**config.mk**
```make
export PLATFORM = ihp-sg13g2
export DESIGN_NAME = mult_div_unit_flat
export DESIGN_NICKNAME = d
export VERILOG_FILES = /design/src/rtl/mult_div_unit_if.sv /design/src/rtl/mult_div_unit.sv /design/src/flat_wrapper.sv
export SDC_FILE = /design/constraint.sdc
export NUM_CORES = 1
export LEC_CHECK = 0
export BUFFER_PORTS_ARGS = -buffer_cell sg13g2_buf_2
export CELL_PAD_IN_SITES_DETAIL_PLACEMENT = 1
export CELL_PAD_IN_SITES_GLOBAL_PLACEMENT = 2
export CORE_UTILIZATION = 35
export DETAILED_ROUTE_END_ITERATION = 8
export PLACE_DENSITY = 0.79
export SLEW_MARGIN = 20
export SYNTH_ARGS = -nofsm -noshare
export SYNTH_HDL_FRONTEND = slang
export SYNTH_SLANG_ARGS = --single-unit
```
**constraint.sdc**
```tcl
create_clock -name clock -period 2.8 [get_ports clock]
set_input_delay 0.28 -clock clock [delete_from_list [all_inputs] [get_ports clock]]
set_output_delay 0.28 -clock clock [all_outputs]
set_load 0.01 [all_outputs]
```
**src/rtl/mult_div_unit_if.sv**
```systemverilog
// Bus between the control unit / register bank and the HI/LO multiply-divide unit.
// Handshake: start is taken only on a clock edge where busy is low; once taken, busy
// stays high until the edge that raises done, and done (with div_by_zero) is high for
// exactly one cycle. hi_we/lo_we are honoured only while busy is low and start is low.
interface mult_div_unit_if #(
   parameter int WIDTH = 32
);
   logic             start;
   logic [1:0]       op;
   logic [WIDTH-1:0] operand_a;
   logic [WIDTH-1:0] operand_b;
   logic             hi_we;
   logic             lo_we;
   logic [WIDTH-1:0] write_data;
   logic             hi_lo_sel;
   logic             busy;
   logic             done;
   logic             div_by_zero;
   logic [WIDTH-1:0] hi;
   logic [WIDTH-1:0] lo;
   logic [WIDTH-1:0] result;
   logic [1:0]       fsm_state;

   modport master (
      output start, op, operand_a, operand_b, hi_we, lo_we, write_data, hi_lo_sel,
      input  busy, done, div_by_zero, hi, lo, result, fsm_state
   );

   modport slave (
      input  start, op, operand_a, operand_b, hi_we, lo_we, write_data, hi_lo_sel,
      output busy, done, div_by_zero, hi, lo, result, fsm_state
   );
endinterface

```
**src/rtl/mult_div_unit.sv**
```systemverilog
// Iterative HI/LO multiply/divide unit: shift-add multiply and restoring divide on
// magnitudes, one bit per cycle, followed by a sign-fix cycle that writes HI/LO.
module mult_div_unit #(
   parameter int WIDTH = 32,
   parameter int CNT_W = 5
) (
   input  logic           clock,
   input  logic           reset_n,
   mult_div_unit_if.slave bus
);
   typedef enum logic [1:0] {IDLE = 2'd0, CALC = 2'd1, FIX = 2'd2} state_t;

   state_t             state_q, state_d;
   logic [1:0]         op_q;
   logic               sign_a_q, sign_b_q;
   logic [WIDTH-1:0]   opnd_q;     // multiplicand magnitude, or divisor magnitude
   logic [WIDTH-1:0]   a_raw_q;    // dividend as presented, returned on divide by zero
   logic [2*WIDTH-1:0] acc_q;      // multiply: {partial, multiplier}; divide: {rem, quo}
   logic [CNT_W-1:0]   cnt_q;
   logic [WIDTH-1:0]   hi_q, lo_q;
   logic               done_q, dbz_q;

   // Operand magnitudes; only signed ops take absolute values
   logic             accept, a_neg, b_neg;
   logic [WIDTH-1:0] a_abs, b_abs;
   assign accept = (state_q == IDLE) && bus.start;
   assign a_neg  = bus.op[0] & bus.operand_a[WIDTH-1];
   assign b_neg  = bus.op[0] & bus.operand_b[WIDTH-1];
   assign a_abs  = a_neg ? -bus.operand_a : bus.operand_a;
   assign b_abs  = b_neg ? -bus.operand_b : bus.operand_b;

   // One shift-add multiply step: add multiplicand into the top half, shift right
   logic [WIDTH:0]     mul_sum;
   logic [2*WIDTH-1:0] mul_next;
   assign mul_sum  = {1'b0, acc_q[2*WIDTH-1:WIDTH]} + (acc_q[0] ? {1'b0, opnd_q} : '0);
   assign mul_next = {mul_sum, acc_q[WIDTH-1:1]};

   // One restoring divide step: shift next dividend bit into the remainder, trial subtract
   logic [WIDTH:0]     div_shift;
   logic [WIDTH+1:0]   div_diff;
   logic [2*WIDTH-1:0] div_next;
   assign div_shift = {acc_q[2*WIDTH-1:WIDTH], acc_q[WIDTH-1]};
   assign div_diff  = {1'b0, div_shift} - {2'b00, opnd_q};
   assign div_next  = div_diff[WIDTH+1] ? {div_shift[WIDTH-1:0], acc_q[WIDTH-2:0], 1'b0}
                                        : {div_diff[WIDTH-1:0], acc_q[WIDTH-2:0], 1'b1};

   // Sign correction of the finished magnitudes
   logic               div_zero, mul_neg, quo_neg, rem_neg;
   logic [2*WIDTH-1:0] prod;
   logic [WIDTH-1:0]   fix_hi, fix_lo;
   assign div_zero = op_q[1] && (opnd_q == '0);
   assign mul_neg  = (op_q == 2'b01) && (sign_a_q ^ sign_b_q);
   assign quo_neg  = (op_q == 2'b11) && (sign_a_q ^ sign_b_q);
   assign rem_neg  = (op_q == 2'b11) && sign_a_q;
   assign prod     = mul_neg ? -acc_q : acc_q;

   // Select the HI/LO values written in FIX
   always_comb begin
      fix_hi = prod[2*WIDTH-1:WIDTH];
      fix_lo = prod[WIDTH-1:0];
      if (div_zero) begin
         fix_hi = a_raw_q;
         fix_lo = '1;
      end else if (op_q[1]) begin
         fix_hi = rem_neg ? -acc_q[2*WIDTH-1:WIDTH] : acc_q[2*WIDTH-1:WIDTH];
         fix_lo = quo_neg ? -acc_q[WIDTH-1:0] : acc_q[WIDTH-1:0];
      end
   end

   // State register
   always_ff @(posedge clock or negedge reset_n) begin
      if (!reset_n) state_q <= IDLE;
      else          state_q <= state_d;
   end

   // Next-state: accept in IDLE, 32 iterations in CALC, one fix-up cycle
   always_comb begin
      state_d = state_q;
      case (state_q)
         IDLE:    if (bus.start) state_d = CALC;
         CALC:    if (cnt_q == CNT_W'(WIDTH - 1)) state_d = FIX;
         FIX:     state_d = IDLE;
         default: state_d = IDLE;
      endcase
   end

   // Operand latch and iteration datapath
   always_ff @(posedge clock or negedge reset_n) begin
      if (!reset_n) begin
         op_q     <= '0;
         sign_a_q <= 1'b0;
         sign_b_q <= 1'b0;
         opnd_q   <= '0;
         a_raw_q  <= '0;
         acc_q    <= '0;
         cnt_q    <= '0;
      end else if (accept) begin
         op_q     <= bus.op;
         sign_a_q <= a_neg;
         sign_b_q <= b_neg;
         opnd_q   <= bus.op[1] ? b_abs : a_abs;
         a_raw_q  <= bus.operand_a;
         acc_q    <= {{WIDTH{1'b0}}, (bus.op[1] ? a_abs : b_abs)};
         cnt_q    <= '0;
      end else if (state_q == CALC) begin
         acc_q <= op_q[1] ? div_next : mul_next;
         cnt_q <= cnt_q + CNT_W'(1);
      end
   end

   // HI/LO registers and completion pulses
   always_ff @(posedge clock or negedge reset_n) begin
      if (!reset_n) begin
         hi_q   <= '0;
         lo_q   <= '0;
         done_q <= 1'b0;
         dbz_q  <= 1'b0;
      end else begin
         done_q <= (state_q == FIX);
         dbz_q  <= (state_q == FIX) && div_zero;
         if (state_q == FIX) begin
            hi_q <= fix_hi;
            lo_q <= fix_lo;
         end else if ((state_q == IDLE) && !bus.start) begin
            if (bus.hi_we) hi_q <= bus.write_data;
            if (bus.lo_we) lo_q <= bus.write_data;
         end
      end
   end

   assign bus.busy        = (state_q != IDLE);
   assign bus.done        = done_q;
   assign bus.div_by_zero = dbz_q;
   assign bus.hi          = hi_q;
   assign bus.lo          = lo_q;
   assign bus.result      = bus.hi_lo_sel ? hi_q : lo_q;
   assign bus.fsm_state   = state_q;
endmodule

```
**src/flat_wrapper.sv**
```systemverilog
// flat-port wrapper written by rule: the top's interface ports become plain ports
module mult_div_unit_flat 
#(
   parameter int WIDTH = 32,
   parameter int CNT_W = 5
)
  (clock, reset_n, bus_start, bus_op, bus_operand_a, bus_operand_b, bus_hi_we, bus_lo_we, bus_write_data, bus_hi_lo_sel, bus_busy, bus_done, bus_div_by_zero, bus_hi, bus_lo, bus_result, bus_fsm_state);
  mult_div_unit_if #(.WIDTH(WIDTH)) bus_i ();
  input  logic clock;
  input  logic reset_n;
  input wire logic [$bits(bus_i.start)-1:0] bus_start;
  input wire logic [$bits(bus_i.op)-1:0] bus_op;
  input wire logic [$bits(bus_i.operand_a)-1:0] bus_operand_a;
  input wire logic [$bits(bus_i.operand_b)-1:0] bus_operand_b;
  input wire logic [$bits(bus_i.hi_we)-1:0] bus_hi_we;
  input wire logic [$bits(bus_i.lo_we)-1:0] bus_lo_we;
  input wire logic [$bits(bus_i.write_data)-1:0] bus_write_data;
  input wire logic [$bits(bus_i.hi_lo_sel)-1:0] bus_hi_lo_sel;
  output wire logic [$bits(bus_i.busy)-1:0] bus_busy;
  output wire logic [$bits(bus_i.done)-1:0] bus_done;
  output wire logic [$bits(bus_i.div_by_zero)-1:0] bus_div_by_zero;
  output wire logic [$bits(bus_i.hi)-1:0] bus_hi;
  output wire logic [$bits(bus_i.lo)-1:0] bus_lo;
  output wire logic [$bits(bus_i.result)-1:0] bus_result;
  output wire logic [$bits(bus_i.fsm_state)-1:0] bus_fsm_state;
  assign bus_i.start = bus_start;
  assign bus_i.op = bus_op;
  assign bus_i.operand_a = bus_operand_a;
  assign bus_i.operand_b = bus_operand_b;
  assign bus_i.hi_we = bus_hi_we;
  assign bus_i.lo_we = bus_lo_we;
  assign bus_i.write_data = bus_write_data;
  assign bus_i.hi_lo_sel = bus_hi_lo_sel;
  assign bus_busy = bus_i.busy;
  assign bus_done = bus_i.done;
  assign bus_div_by_zero = bus_i.div_by_zero;
  assign bus_hi = bus_i.hi;
  assign bus_lo = bus_i.lo;
  assign bus_result = bus_i.result;
  assign bus_fsm_state = bus_i.fsm_state;
  mult_div_unit #(.WIDTH(WIDTH), .CNT_W(CNT_W)) u_core (.clock(clock), .reset_n(reset_n), .bus(bus_i));
endmodule
```
==> impl_results.md <==
- Final WL: 98100 µm
- Simple-Gate Fraction of Synth Area: 24.0%
- Top-Level Pins: 205
- Yosys warns: 1
- Most frequent cells after synthesis: o21ai_1 (307), buf_1 (270), nand2_1 (246)
- F_max: 0.368 GHz
- Max Clock Skew: 0.0114 ns
- Min-Delay Path Class: input pin to register
- Total power: 0.0209 W
- Seq cells post-synth: 205
- Non-Filler Instances: 2845
- Core area: 92300 µm²
- Post-route ant nets: 0
- PortBufs: 204
- Row count: 80
- Compound-Gate Fraction of Synth Area: 21.0%
- Unrepaired setup endpoints after global routing: yes
- Slew HR: 79.7%
- Cells after Synth: 2542
- Vias in the first global route: 19.3k
- Area growth syn-to-layout: 12.1%
- CTS Buffer Depth: 3
- Netlist cell types: 37
- Data required, critical path: 2.92 ns
- Initial antenna violation count: 0
- Status: finished, final reports clean
- Die area: 116000 µm²
- Crit end category: register
- Vias per cell: 6.57
- WS Path Type: register to register
- Final Hold Fails: 0
- CTS Root Cell: buf_16
- Cts hold-fix bufs: 0
- Post-Syn Area: 32700 µm²
- Initial Util: 35.4%
- XOR/XNOR share of the synthesized area: 10.8%
- Mux cell area share after synthesis: 3.83%
- Die height: 341 µm
- Min Tclk post-route: 2.72 ns
- Leak Pwr: 3380 nW
- Final Max Slew Viols: 0
- Top-area cell type share of the netlist area: 30.7%
- Worst-Margin Slew: 0.508 ns
- Avg Inst Size Synth: 12.9 µm²
- Fill count: 6851
- DP Area: 34800 µm²
- # diodes: 0
- GPL Wtd Cong: 0.495
- First-pass GRT wire length: 145000 µm
- Die X: 341 µm
- Final Setup Violations: 0
- Remaining global-route overflow: 0
- Leading area contributor after synthesis: dfrbpq_1
- Pwr per Cell Area: 570 nW/µm²
- Crit path DAT: 2.84 ns
- Post-route setup TNS: 0 ns
- Clk slew on worst S/H paths: 0.03 ns
- Post-route cell area: 36700 µm²
- DR WL/cell: 34.5 µm
- Vias: 18.7k
- Largest family of logic cells by synthesized area: simple AND/OR/NAND/NOR gates
- Share of post-route cells with drive strength above 1: 11.9%
- Final Cycle Share: 97.0%
- Worst-Skew Late Latency: 0.26 ns
- MaxCap Viol Count: 0
- Pin count of the biggest net entering global routing: 9
- CP Launch Type: register
- H-tree depth: 2
- Global Route Usage Sum: 10.6%
- Most frequent cell after synthesis: o21ai_1
- TritonCTS clock tree: done
- Max-fanout violation count: 0
- Synth top area cells: dfrbpq_1 (31%), o21ai_1 (8.5%), xnor2_1 (7.9%)
- DP Wirelength: 81700 µm
- DR DRC count: 0
- Peak supply drop: 21.7 mV
- Utilization after layout: 39.7%
- Drt pass-1 iters: 5
- Placed insts: 2782
- Ys flop type: dfrbpq_1
- Synthesized net count: 2646
- CTS buffer count: 31
- Taps Inserted: 0
- Crit-path max FO: 7
- Clock sinks: 205
- Sequential cell area fraction in the yosys report: 30.7%
- Initial DRC count: 1206
- Nets@finish: 2948
stage by stage:
| step | setup slack, ns | hold slack (ns) |
|---|---|---|
| floorplan | 0.328 | 0.263 |
| finish | 0.0840 | 0.222 |
| detailed placement | 0.0465 | 0.287 |
| CTS | 0.0306 | 0.187 |
| global placement | 0.100 | 0.279 |
| global route | -0.0489 | 0.199 |
cell usage in the layout, fill, tap and decap left out, types with 25 or more instances in the layout:
| master | n |
|---|---|
| nor2_1 | 224 |
| nor4_1 | 27 |
| nand2b_1 | 61 |
| a221oi_1 | 57 |
| nand3b_1 | 25 |
| nor3_1 | 55 |
| inv_1 | 108 |
| a22oi_1 | 53 |
| o21ai_1 | 307 |
| nand2_1 | 244 |
| a21o_1 | 67 |
| mux2_1 | 69 |
| a21oi_1 | 191 |
| xnor2_1 | 179 |
| buf_16 | 34 |
| dfrbpq_1 | 201 |
| buf_1 | 330 |
| buf_2 | 249 |
| xor2_1 | 65 |
| nor2b_1 | 50 |
| nand3_1 | 67 |
| and2_1 | 50 |
| or2_1 | 28 |
what timing repair did:
| item | CTS | global route |
|---|---|---|
| setup endpoints to repair | 0 | 54 |
| resized for setup | 0 | 34 |
| hold endpoints to repair | 0 | 0 |
| setup buffers | 0 | 29 |
power breakdown:
| part | total, W | switching, W | internal, W |
|---|---|---|---|
| clock | 0.00271 | 0.000969 | 0.00174 |
| combinational | 0.0111 | 0.00640 | 0.00469 |
| sequential | 0.00709 | 0.00110 | 0.00599 |
final timing paths:
path | startpoint | end | slack [ns] | cells past startpoint
max in group asynchronous | reset_n | u_core.bus.lo[4]$_DFFE_PN0P_ | 1.54 | 5
worst max register to register | u_core.acc_q[32]$_DFFE_PN0P_ | u_core.bus.hi[30]$_DFFE_PN0P_ | 0.08 | 16
worst min-delay path | bus_operand_a[28] | u_core.a_raw_q[28]$_DFFE_PN0P_ | 0.22 | 3
min in group asynchronous | reset_n | u_core.opnd_q[3]$_DFFE_PN0P_ | 0.28 | 1
worst min register to register | u_core.a_raw_q[16]$_DFFE_PN0P_ | u_core.a_raw_q[16]$_DFFE_PN0P_ | 0.29 | 2
worst max-delay path | u_core.acc_q[32]$_DFFE_PN0P_ | u_core.bus.hi[30]$_DFFE_PN0P_ | 0.08 | 16
flip-flops by register name, indices dropped and copies added (netlist names):
register / count
u_core.acc_q: 64
u_core.bus.hi: 32
u_core.cnt_q: 5
u_core.sign_b_q: 1
u_core.opnd_q: 32
u_core.a_raw_q: 32
u_core.bus.done: 1
u_core.op_q: 2
u_core.bus.fsm_state: 2
u_core.sign_a_q: 1
u_core.bus.lo: 32
u_core.bus.div_by_zero: 1
cell type report:
cell class                      count  area (µm²)  area share [%]
Multi-Input combinational cell   1904       19600            53.4
Clock buffer                       34        1520            4.14
Timing Repair Buffer              593        4920            13.4
Inverter                          109         595            1.62
Sequential cell                   205       10100            27.4
worst max-delay path, stage by stage, from the launching register on:
cell	delay [ns]
dfrbpq_2	0.22
buf_4	0.11
nor4_2	0.18
nand2b_2	0.12
or4_1	0.28
or4_1	0.26
nor3_2	0.19
nand2_2	0.11
nor2_2	0.08
nand2_2	0.10
nor3_2	0.19
buf_1	0.13
nand2_2	0.08
o21ai_1	0.11
o21ai_1	0.13
xnor2_1	0.17
o21ai_1	0.12
kinds of logic (layout without fill, tap and decap cells):
logic type	Yosys count	count (layout)
simple gates	907	907
compound gates	684	684
buf+inv	433	736
xor+xnor	244	244
flops	205	205
mux	69	69
metal layers:
| layer | vias up | global-route usage [%] | wire length [µm] |
|---|---|---|---|
| Metal1 | 9301 | - | - |
| Metal5 | - | 0 | 5 |
| Metal2 | 9028 | 26.8 | 53200 |
| Metal4 | 4 | 0.269 | 2780 |
| Metal3 | 372 | 16.4 | 42100 |
Power figures use the tool's default switching activity.
